## config.mk

```make
export PLATFORM = ihp-sg13g2
export DESIGN_NAME = dmem_arbiter
export DESIGN_NICKNAME = d
export VERILOG_FILES = /design/src/rtl/dmem_arb_pkg.sv /design/src/rtl/dmem_arb_wait_counter.sv /design/src/rtl/dmem_arbiter.sv
export SDC_FILE = /design/constraint.sdc
export NUM_CORES = 1
export LEC_CHECK = 0
export BUFFER_PORTS_ARGS = -buffer_cell sg13g2_buf_2
export CAP_MARGIN = 25
export CORE_AREA = 20 20 83 86
export CTS_BUF_LIST = sg13g2_buf_2
export CTS_CLUSTER_SIZE = 6
export DETAILED_ROUTE_END_ITERATION = 10
export DIE_AREA = 0 0 103 106
export GPL_TIMING_DRIVEN = 0
export PLACE_DENSITY = 0.94
export SLEW_MARGIN = 30
export SYNTH_ARGS = -nofsm -noshare
export SYNTH_HDL_FRONTEND = slang
export SYNTH_SLANG_ARGS = --single-unit
```

## constraint.sdc

```tcl
create_clock -name clock -period 2.8 [get_ports clock]
set_clock_uncertainty 0.1 [all_clocks]
set_input_delay 0.28 -clock clock [delete_from_list [all_inputs] [get_ports clock]]
set_output_delay 0.28 -clock clock [all_outputs]
set_load 0.05 [all_outputs]
```

## src/rtl/dmem_arb_pkg.sv

```systemverilog
// Shared types for the data-memory arbiter: FSM state encoding and grant owner.
package dmem_arb_pkg;

  localparam int unsigned DATA_W = 8;
  localparam int unsigned WAIT_W = 4;

  typedef enum logic [1:0] {
    CPU_OWN  = 2'd0,
    LDR_SLOT = 2'd1,
    LDR_LOCK = 2'd2
  } arb_state_e;

  typedef enum logic [1:0] {
    GNT_NONE = 2'd0,
    GNT_CPU  = 2'd1,
    GNT_LDR  = 2'd2
  } gnt_e;

endpackage

```

## src/rtl/dmem_arb_wait_counter.sv

```systemverilog
// Saturating loader wait counter; 'last' flags the final wait cycle before saturation.
module dmem_arb_wait_counter #(
  parameter int unsigned LIMIT = 4,
  parameter int unsigned W     = 4
) (
  input  logic clock,
  input  logic reset_n,
  input  logic clr,
  input  logic inc,
  output logic last
);

  localparam logic [W-1:0] LIM      = W'(LIMIT);
  localparam logic [W-1:0] LAST_VAL = W'(LIMIT - 1);

  logic [W-1:0] count;

  always_ff @(posedge clock or negedge reset_n) begin
    if (!reset_n) begin
      count <= '0;
    end else if (clr) begin
      count <= '0;
    end else if (inc && (count != LIM)) begin
      count <= count + 1'b1;
    end
  end

  assign last = (count == LAST_VAL);

endmodule

```

## src/rtl/dmem_arbiter.sv

```systemverilog
// Single-port data memory arbiter: CPU has priority, loader gets idle cycles,
// a forced slot after a bounded wait, or exclusive ownership under lock.
module dmem_arbiter
  import dmem_arb_pkg::*;
#(
  parameter int unsigned ADDRESS_LINE = 8,
  parameter int unsigned MAX_WAIT     = 4
) (
  input  logic                    clock,
  input  logic                    reset_n,
  input  logic                    cpu_req,
  input  logic                    cpu_we,
  input  logic [ADDRESS_LINE-1:0] cpu_addr,
  input  logic [DATA_W-1:0]       cpu_wdata,
  output logic [DATA_W-1:0]       cpu_rdata,
  output logic                    cpu_stall,
  input  logic                    ldr_valid,
  input  logic                    ldr_lock,
  input  logic                    ldr_we,
  input  logic [ADDRESS_LINE-1:0] ldr_addr,
  input  logic [DATA_W-1:0]       ldr_wdata,
  output logic                    ldr_ready,
  output logic                    ldr_rvalid,
  output logic [DATA_W-1:0]       ldr_rdata,
  output logic [ADDRESS_LINE-1:0] mem_addr,
  output logic [DATA_W-1:0]       mem_wdata,
  output logic                    mem_write,
  output logic                    mem_read,
  input  logic [DATA_W-1:0]       mem_rdata
);

  arb_state_e state_q, state_d;
  gnt_e       gnt;
  logic       wait_last;

  dmem_arb_wait_counter #(
    .LIMIT (MAX_WAIT),
    .W     (WAIT_W)
  ) u_wait (
    .clock   (clock),
    .reset_n (reset_n),
    .clr     (!ldr_valid || ldr_ready),
    .inc     (ldr_valid && !ldr_ready),
    .last    (wait_last)
  );

  always_ff @(posedge clock or negedge reset_n) begin
    if (!reset_n) begin
      state_q <= CPU_OWN;
    end else begin
      state_q <= state_d;
    end
  end

  // Grant and stall are gated by reset_n so nothing reaches memory during reset.
  always_comb begin
    state_d   = state_q;
    gnt       = GNT_NONE;
    cpu_stall = 1'b0;
    if (reset_n) begin
      case (state_q)
        CPU_OWN: begin
          if (cpu_req) begin
            gnt = GNT_CPU;
          end else if (ldr_valid) begin
            gnt = GNT_LDR;
          end
          if (ldr_lock && !cpu_req) begin
            state_d = LDR_LOCK;
          end else if (ldr_valid && cpu_req && wait_last) begin
            state_d = LDR_SLOT;
          end
        end
        LDR_SLOT: begin
          cpu_stall = 1'b1;
          if (ldr_valid) gnt = GNT_LDR;
          state_d = ldr_lock ? LDR_LOCK : CPU_OWN;
        end
        LDR_LOCK: begin
          cpu_stall = 1'b1;
          if (ldr_valid) gnt = GNT_LDR;
          state_d = ldr_lock ? LDR_LOCK : CPU_OWN;
        end
        default: state_d = CPU_OWN;
      endcase
    end
  end

  assign ldr_ready = (gnt == GNT_LDR);

  always_comb begin
    mem_addr  = '0;
    mem_wdata = '0;
    mem_write = 1'b0;
    mem_read  = 1'b0;
    case (gnt)
      GNT_CPU: begin
        mem_addr  = cpu_addr;
        mem_wdata = cpu_wdata;
        mem_write = cpu_we;
        mem_read  = !cpu_we;
      end
      GNT_LDR: begin
        mem_addr  = ldr_addr;
        mem_wdata = ldr_wdata;
        mem_write = ldr_we;
        mem_read  = !ldr_we;
      end
      default: ;
    endcase
  end

  assign cpu_rdata = mem_rdata;

  always_ff @(posedge clock or negedge reset_n) begin
    if (!reset_n) begin
      ldr_rvalid <= 1'b0;
      ldr_rdata  <= '0;
    end else if (ldr_ready && !ldr_we) begin
      ldr_rvalid <= 1'b1;
      ldr_rdata  <= mem_rdata;
    end else begin
      ldr_rvalid <= 1'b0;
    end
  end

endmodule

```

After elaboration in Yosys (flattened, before gate mapping)

Cells that the tools add are included.

Register bits after elaboration: 15
Latch bits: 0
RAM bits: 0
Bits in read-only memories: 0
Logic and storage cells: 45
Memories kept: 0

$add $sub $neg: 1
Multipliers: 0
Div/mod/pow operators: 0
Magnitude comparators: 0
Eq/ne operators: 7
Shifts and indexed selects: 0
Multiplexer cells: 17
Bitwise operators: 0
Reductions and logical operators: 16

Operators by type and width:

| cell                | count |
|---|---|
| $pmux 8 s2          | 2 |
| $mux 2              | 6 |
| $mux 4              | 2 |
| $pmux 2 s2          | 2 |
| $logic_and 1x1->1   | 6 |
| $logic_not 1->1     | 5 |
| $add 4x1->4 const B | 1 |
| $eq 2x1->1 const B  | 2 |
| $eq 2x2->1 const B  | 2 |
| $eq 4x2->1 const B  | 1 |
| $ne 4x3->1 const B  | 1 |
| $pmux 1 s2          | 2 |
| $mux 1              | 3 |
| $ne 3x3->1 const B  | 1 |
| $logic_not 2->1     | 1 |
| $reduce_and 2->1    | 1 |
| $reduce_bool 2->1   | 1 |
| $reduce_or 2->1     | 1 |
| $logic_or 1x1->1    | 1 |

Depth between registers and ports, before layout

Gate-level depths: netlist of the first run.

Depth in word-level cells: 10
Depth in mapped cells: 6

Hierarchy

From an unflattened synthesis of the first run, not the netlist that was laid out.

Cell total of the unflattened synthesis: 122
Area, all modules: 1,712.8 µm²

Modules (own cells, without submodules):

| module                | instances | cells each | area an instance (µm²) | sequential area each (µm²) |
|---|---|---|---|---|
| dmem_arbiter          | 1         | 103        | 1,368.1                | 538.9 |
| dmem_arb_wait_counter | 1         | 19         | 344.7                  | 196.0 |

Worst setup path before layout of the first run

No wires, ideal clock.

Kind: input-to-output
From: in cpu_req
To: out mem_addr[0]
Data arrival time: 1,089 ps
Required time: 2,420 ps
Setup slack: 1,331 ps
Stages on the path: 6
Path buffers: 2
Cell sequence: nand2b_2 > o21ai_1 > or2_1 > buf_8 > buf_8 > o21ai_1

Cells in the longest elaborated chain, start to end: 5
Elaborated cells between the ends (all ways): 6
Classes of those cells: eq/ne: 2; mux: 4

Ends and longest elaborated chain:

| item                                     | line               | RTL |
|---|---|---|
| start, declared                          | dmem_arbiter.sv:11 | `input logic cpu_req,` |
| $mux 2 (*)                               | dmem_arbiter.sv:63 | `if (cpu_req) begin` |
| $pmux 2 s2 (*)                           | dmem_arbiter.sv:61 | `case (state_q)` |
| $mux 2 (*)                               | dmem_arbiter.sv:60 | `if (reset_n) begin` |
| $eq 2x2->1 or $eq 2x1->1 (tied branches) | dmem_arbiter.sv:96 | `case (gnt)` |
| $pmux 8 s2 (*)                           | dmem_arbiter.sv:96 |  |
| end, declared                            | dmem_arbiter.sv:25 | `output logic [ADDRESS_LINE-1:0] mem_addr,` |

Mark *: on every way between the ends. The rest lies on a longest branch, timed or not.

Worst setup path after layout of the first run

From: in reset_n
To: out mem_addr[4]

Cells in the longest elaborated chain, start to end: 3
Elaborated cells between the ends (all ways): 4
Classes of those cells: eq/ne: 2; mux: 2

Ends and longest elaborated chain:

| item                                     | line               | RTL |
|---|---|---|
| start, declared                          | dmem_arbiter.sv:10 | `input logic reset_n,` |
| $mux 2 (*)                               | dmem_arbiter.sv:60 |  |
| $eq 2x2->1 or $eq 2x1->1 (tied branches) | dmem_arbiter.sv:96 |  |
| $pmux 8 s2 (*)                           | dmem_arbiter.sv:96 |  |

Marks and branches as above.

==> results of run 1 <==
## registers in the layout (all words and copies together) (netlist names)
name and count:
ldr_rvalid 1, state_q 2, u_wait.count 4, ldr_rdata 8
## placed cells by master (no fill, tap or decap)
| cell type | count |
|---|---|
| nand3_1 | 1 |
| xor2_1 | 1 |
| nor4_1 | 1 |
| nor2b_1 | 1 |
| nand2_1 | 20 |
| dfrbpq_1 | 15 |
| mux2_1 | 8 |
| a21oi_1 | 3 |
| nor3_2 | 1 |
| buf_8 | 3 |
| nor3_1 | 3 |
| buf_4 | 1 |
| nand2b_1 | 1 |
| nor2_1 | 7 |
| nand2b_2 | 1 |
| buf_1 | 16 |
| buf_2 | 88 |
| xnor2_1 | 3 |
| or2_1 | 2 |
| o21ai_1 | 20 |
| inv_1 | 22 |
## tightest hold or removal path, stage by stage
cell and delay (ns):
buf_2 0.06, a21oi_1 0.07, nor2_1 0.04
## Yosys cell counts, drive strengths merged
cell / number / area share (%)
nand2: 20 / 8.5
xnor2: 3 / 2.5
inv: 21 / 6.7
o21ai: 20 / 11
a21oi: 3 / 1.6
dfrbpq: 15 / 43
nor2b: 1 / 0.53
nor4: 1 / 0.63
mux2: 8 / 8.5
buf: 12 / 8.4
or2: 2 / 1.1
nand3: 1 / 0.53
nor2: 7 / 3.0
xor2: 1 / 0.85
nand2b: 2 / 1.4
nor3: 4 / 2.5
## power groups by stage
| stage | clock [mW] | combinational, mW | sequential, mW |
|---|---|---|---|
| 2_1_floorplan | 0 | 0.0913 | 0.391 |
| 3_5_place_dp | 0 | 0.217 | 0.346 |
| 5_1_grt | 0.0950 | 0.228 | 0.345 |
| 4_1_cts | 0.0832 | 0.217 | 0.343 |
| 6_report | 0.0829 | 0.216 | 0.342 |
| 3_3_place_gp | 0 | 0.212 | 0.345 |
## area by class of cell
cell class,count,share of cell area [%]
repair buffers,91,31.5
flip-flops and latches,15,28.5
clock inverters,1,0.211
clock buffers,5,1.76
multi-input cells,73,28.0
inverters,21,4.44
plain buffers,12,5.56
## logic make-up (layout without fill, tap and decap cells)
family / after synthesis / after routing / synth area share, %
and+or+nand+nor: 38 / 38 / 18.1
xor gates and xnor gates: 4 / 4 / 3.39
DFF: 15 / 15 / 42.9
AOI/OAI and AO/OA: 23 / 23 / 12.2
buffers and inverters: 33 / 130 / 15.0
muxes: 8 / 8 / 8.47
## per-layer routing
metal / share of wire [%] / global-route usage [%] / routed length, um / vias up
Metal5: 0 / 0 / 0 / -
Metal2: 43 / 14.6 / 2190 / 437
Metal4: 0.89 / 0 / 45 / 0
Metal1: - / - / - / 578
Metal3: 56 / 11.9 / 2830 / 12
## through the flow
stage | util [%] | power (mW) | cells | setup slack [ns] | area, um2
floorplan | - | 0.482 | 121 | 1.33 | 1710
global placement | 65.4 | 0.557 | 204 | 1.03 | 2470
detailed placement | 66.9 | 0.563 | 212 | 0.686 | 2530
CTS | 68.3 | 0.643 | 218 | 0.681 | 2580
global route | 68.3 | 0.668 | 218 | 0.553 | 2580
finish | 68.3 | 0.641 | 218 | 0.673 | 2580
## worst min path at each step
stage	cells after the start	endpoint	slack [ns]
6_report	3	state_q[1]	0.20
5_1_grt	2	ldr_rdata[2]	0.18
4_1_cts	3	state_q[1]	0.19
3_5_place_dp	1	u_wait.count[0]	0.21
3_3_place_gp	1	u_wait.count[0]	0.19
2_1_floorplan	1	u_wait.count[0]	0.18
==> results.md, run 1 <==
* Placer's final routability congestion estimate at 0.611
* Post-Synthesis Cell Area at 0.00171 mm2
* Worst slew pin tran at 0.214 ns
* DR vias at approximately 1000
* Max-fanout violation count at 0
* Port bufs at 83
* Final Hold Vio Count at 0
* Area of the die at 0.0109 mm2
* CTS Sinks at 15
* R2R cell count at 6
* Worst path slowest cell: buf_1
* Buf+Inv Stages, Crit Path at 8
* CORE AREA at around 0.0038 mm2
* FMAX at approximately 470 MHz
* Drt total wl at 5060 um
* Power Internal at 0.443 mW
* Switch share at 30.9%
* CP Cell Sequence: buf_2 > buf_1 > buf_1 > inv_1 > nor3_2 > buf_1 > buf_8 > buf_1 > nand2_1 > o21ai_1 > buf_2
* WL/cell at 23.2 um
* Worst Setup SP: reset_n
* RSZ-0062 raised after global routing: false
* Switching pwr at 0.198 mW
* TNS Setup at 0 ns
* Global route overflow at 0
* Reg power frac at 53.4%
* Avg Cell Area, Syn at 14.2 um2
* Worst r2r src: state_q[0]
* Gr usage total at 6.55%
* R2R Path End: ldr_rdata[7]
* Longest Clk Path Bufs at 2
* R2R Setup Slk at 1.50 ns
* Synth unique cells at 20
* Vias/cell at 4.71
* Worst hold start: ldr_lock
* Hold Crit Class: in2reg
* Register area at 735 um2
* Post-route ant nets at 0
* First-pass GRT wire length at 7470 um
* Num rows at 16
* Largest net degree at the start of global routing at 9
* Die width at about 100 um
* Die H at 106 um
* I/O pin cnt at 84
* Resized cells post-CTS at 0
* CTS tree: built
* WHS at 0.196 ns
* P_leak at between 90 and 100 nW
* Starting Density at 45.4%
* Worst vdd ir at around 4000 uV
* Critical Path Start Type: input pin
* Pins Over Slew Limit at 0
* Post-Synthesis Net Count at about 170
* Logic gate share of total power at 33.7%
* Status: finished clean
* Skew-Pair Late Insertion Delay at 0.18 ns
* Drt initial violations at 35
* Area grow syn2layout at 50.3%
* Layout cell share with drive strength beyond 1 at 43.1%
* DRT Pass-1 Iters at 4
* Final cycle utilization of the critical path at 76.0%
* # H-tree levels at 2
* Crit end category: output pin
* Setup Crit Path Kind: in2out
* Area used by multi-input combinational logic at 722 um2
* #FFs+latches synth at 15
* Max-cap viol count at 0
* Cell family with most CP delay: buffers and inverters
* Initial antenna violation count at 0
* Sequential element share of the synthesized area at 42.9%
* Slew margin rel. at 91.5%
* Vias in the first global route at 1085
* # DRC at 0
* Critical Path Max Stage Delay at between 0.2 and 0.25 ns
* Final setup violating endpoints at 0
* Cells after Synth at 121
* Clock slew at reported path FFs at around 0.050 ns
* Crit-path most repeated cell: buf_1
* DP HPWL at approximately 4500 um
* Worst path depth at 11
* Pwr/cell area at 249 mW/mm2
* Antenna diode count at 0
* # hold bufs at CTS at 0
* Synth warnings at 1
* Worst path arrival time at 1.75 ns
* Crit-path max FO at 8
* CTS Root Buffer Type: buf_2
* Layout Nets at 266
* Crit path capture: mem_addr[4]
* CTS Buf Count at 5
* Clock network fraction of total power at 12.9%
* Fill count at 199
* Number of post-CTS setup repair buffers at 0
* Required @ worst endpoint at 2.42 ns
* Final min period at 2.13 ns
* Tap cells at 0
(Power assumes the default switching activity.)
==> run 2, diff against run 1 <==
--- a/config.mk
+++ b/config.mk
@@ -7,13 +7,13 @@
 export LEC_CHECK = 0
 export BUFFER_PORTS_ARGS = -buffer_cell sg13g2_buf_2
 export CAP_MARGIN = 25
-export CORE_AREA = 20 20 83 86
+export CORE_MARGIN = 20
+export CORE_UTILIZATION = 38
 export CTS_BUF_LIST = sg13g2_buf_2
 export CTS_CLUSTER_SIZE = 6
 export DETAILED_ROUTE_END_ITERATION = 10
-export DIE_AREA = 0 0 103 106
 export GPL_TIMING_DRIVEN = 0
-export PLACE_DENSITY = 0.94
+export PLACE_DENSITY = 0.87
 export SLEW_MARGIN = 30
 export SYNTH_ARGS = -nofsm -noshare
 export SYNTH_HDL_FRONTEND = slang
==> constraint.sdc (replaced) <==
create_clock -name clock -period 1.92 [get_ports clock]
set_clock_uncertainty 0.1 [all_clocks]
set_input_delay 0.192 -clock clock [delete_from_list [all_inputs] [get_ports clock]]
set_output_delay 0.192 -clock clock [all_outputs]
set_load 0.05 [all_outputs]
==> run 2 against run 1 <==
  * Worst hold slack lost 0.087 ns
  * Register-to-register slack lost 0.99 ns
  * Non-clock buffer count grew 1
  * Die area grew 5.2%
  * Clock-buffer cell count is the same
  * Sequential cell count is the same
  * Cell area grew 0.99%
  * Combinational power grew 49%
  * Final cell count grew 0.46%
  * Via count grew 4.3%
  * Critical endpoint is now mem_addr[5]
  * Highest routed layer unchanged
==> results.md, run 2 (synthesized netlist as in run 1, its figures left out) <==
* Critical Path Max Stage Delay at 0.16 ns (-0.05 ns)
* Layout cell share with drive strength beyond 1 at 44.7% (+1.6 points)
* Buf+Inv Stages, Crit Path at 8 (unchanged)
* Starting Density at 40.0% (-5.4 points)
* P_leak at 122 nW (+33%)
* Vias in the first global route at 1061 (-2.2%)
* Pwr/cell area at 362 mW/mm2 (+46%)
* Worst path slowest cell: buf_4
* CORE AREA at 0.00429 mm2 (+14%)
* DR vias at 1071 (+4.3%)
* Final cycle utilization of the critical path at 92.7%
* Cell family with most CP delay: buffers and inverters
* I/O pin cnt at 84 (unchanged)
* Largest register FFs at 8 (unchanged)
* Die H at 107 um (+1.1%)
* Critical Path Start Type: input pin
* Die width at 107 um (+4.0%)
* Status: finished clean
* Num rows at 17 (+1)
* Highest routed layer: Metal4
* Routed Metal4 length at 120 um (+170%)
* WL/cell at 24.7 um (+6.6%)
* Area of the die at 0.0115 mm2 (+5.2%)
* Worst slew pin tran at 0.229 ns (+0.0146 ns)
* DRT Metal2 WL at 2350 um (+7.5%)
* CTS tree: built
* Final min period at 1.78 ns
* Drt total wl at 5420 um (+7.1%)
* # H-tree levels at 2 (unchanged)
* Vias/cell at 4.89 (+3.8%)
* FMAX at 562 MHz
* Layout Nets at 267 (+0.38%)
* CTS Sinks at 15 (unchanged)
* Crit-path max FO at 8 (unchanged)
* Commonest non-fill, non-tap cell in the layout: buf_2
* Area grow syn2layout at 51.7%
* RSZ-0062 raised after global routing: false
* Largest net degree at the start of global routing at 9 (unchanged)
* CTS Root Buffer Type: buf_2
* Longest Clk Path Bufs at 2 (unchanged)
* DP HPWL at 4710 um (+4.7%)
* CTS Buf Count at 5 (unchanged)
* First-pass GRT wire length at 7540 um (+0.96%)
* Most frequent cells in the layout: buf_2 (90), inv_1 (22), nand2_1 (20), o21ai_1 (20), dfrbpq_1 (15)
* Pins Over Slew Limit at 0 (unchanged)
* DP Cell Count at 212 (unchanged)
* Worst path arrival time at 1.49 ns (-0.26 ns)
* Port bufs at 83 (unchanged)
* Initial antenna violation count at 0 (unchanged)
* Slew margin rel. at 90.9% (-0.58 points)
* DR WL Metal3 at 2950 um (+4.2%)
* Drt initial violations at 56 (+60%)
* Final total power at 0.942 mW (+47%)
* Clock slew at reported path FFs at 0.05 ns (about the same)
* Crit-path most repeated cell: buf_2
* Hold Path Stages at 2 (-1)
* Final Hold Vio Count at 0 (unchanged)
* Placer's final routability congestion estimate at 0.559 (-8.5%)
* Worst vdd ir at 4270 uV (+6.2%)
* Setup Crit Path Kind: in2out
* Max-cap viol count at 0 (unchanged)
* Required @ worst endpoint at 1.63 ns (-0.79 ns)
* Tap cells at 0 (unchanged)
* Skew-Pair Late Insertion Delay at 0.18 ns (about the same)
* R2R Setup Slk at 0.51 ns (-0.99 ns)
* Crit end category: output pin
* WHS at 0.109 ns (-0.0875 ns)
* Worst hold endpoint: ldr_rdata[4]
* Fill count at 245 (+23%)
* R2R cell count at 7 (+1)
* Biggest regs: ldr_rdata (8), u_wait.count (4), state_q (2)
* # DRC at 0 (unchanged)
* Global route overflow at 0 (unchanged)
* Post-route ant nets at 0 (unchanged)
* Worst hold start: mem_rdata[4]
* Worst r2r src: state_q[0]
* DRT Pass-1 Iters at 4 (unchanged)
* Register name with the most flops: ldr_rdata
* R2R Path End: ldr_rdata[5]
* Gr usage total at 6.35% (-0.20 points)
* CP Cell Sequence: buf_2 > buf_1 > buf_4 > nand2_1 > or2_1 > buf_8 > buf_2 > buf_8 > buf_2 > o21ai_1 > buf_4
* Max-fanout violation count at 0 (unchanged)
* Antenna diode count at 0 (unchanged)
* Fin cells at 219 (+0.46%)
* Final setup violating endpoints at 0 (unchanged)
* Hold Crit Class: in2reg
run 2: cell count changes in the layout (fill, tap and decap cells not counted), sizes merged:
cell  delta
buf      +1
run 2: worst max-delay path by stage:
| stage | cells after the start | from | endpoint |
|---|---|---|---|
| 4_1_cts | 11 | reset_n | mem_addr[5] |
| 5_1_grt | 11 | reset_n | mem_addr[3] |
| 6_report | 11 | reset_n | mem_addr[5] |
| 3_3_place_gp | 7 | reset_n | mem_addr[5] |
| 3_5_place_dp | 11 | reset_n | mem_addr[5] |
| 2_1_floorplan | 6 | state_q[0] | mem_addr[0] |
run 2: final cells by class:
cell class                 count  area, um2  share of cell area [%]
buffer                        12        143                    5.51
clock buffer                   5       45.4                    1.74
clock inverter                 1       5.44                   0.209
inverter                      21        114                    4.39
multi-input combinational     73        722                    27.8
sequential                    15        735                    28.2
timing repair buffer          92        836                    32.1
run 2: layer usage:
layer   global-route usage (%)  vias up
Metal1                       -      582
Metal2                    14.4      470
Metal3                    11.4       19
Metal4                       0        0
Metal5                       0        -
run 2: repair_timing:
| action | in CTS | in global routing |
|---|---|---|
| endpoints found under the hold margin | 0 | 0 |
| resized for setup | 2 | 4 |
| pin swaps | 0 | 2 |
| setup buffers | 0 | 1 |
| endpoints found under the setup margin | 9 | 10 |
| hold buffers | 0 | 0 |
run 2: stage by stage:
step | TNS (ns) | worst slack [ns] | util [%] | instance area, um2
2_1_floorplan | 0 | 0.541 | - | 1710
3_3_place_gp | 0 | 0.299 | 57.6 | 2470
3_5_place_dp | -0.296 | -0.0669 | 58.9 | 2530
4_1_cts | 0 | 0.0269 | 60.2 | 2580
5_1_grt | 0 | 0.0214 | 60.7 | 2600
6_report | 0 | 0.141 | 60.7 | 2600
run 2: report_power, final:
part	internal, mW	switching (mW)
Sequential	0.481	0.0188
Clock	0.0529	0.0680
Combinational	0.115	0.207
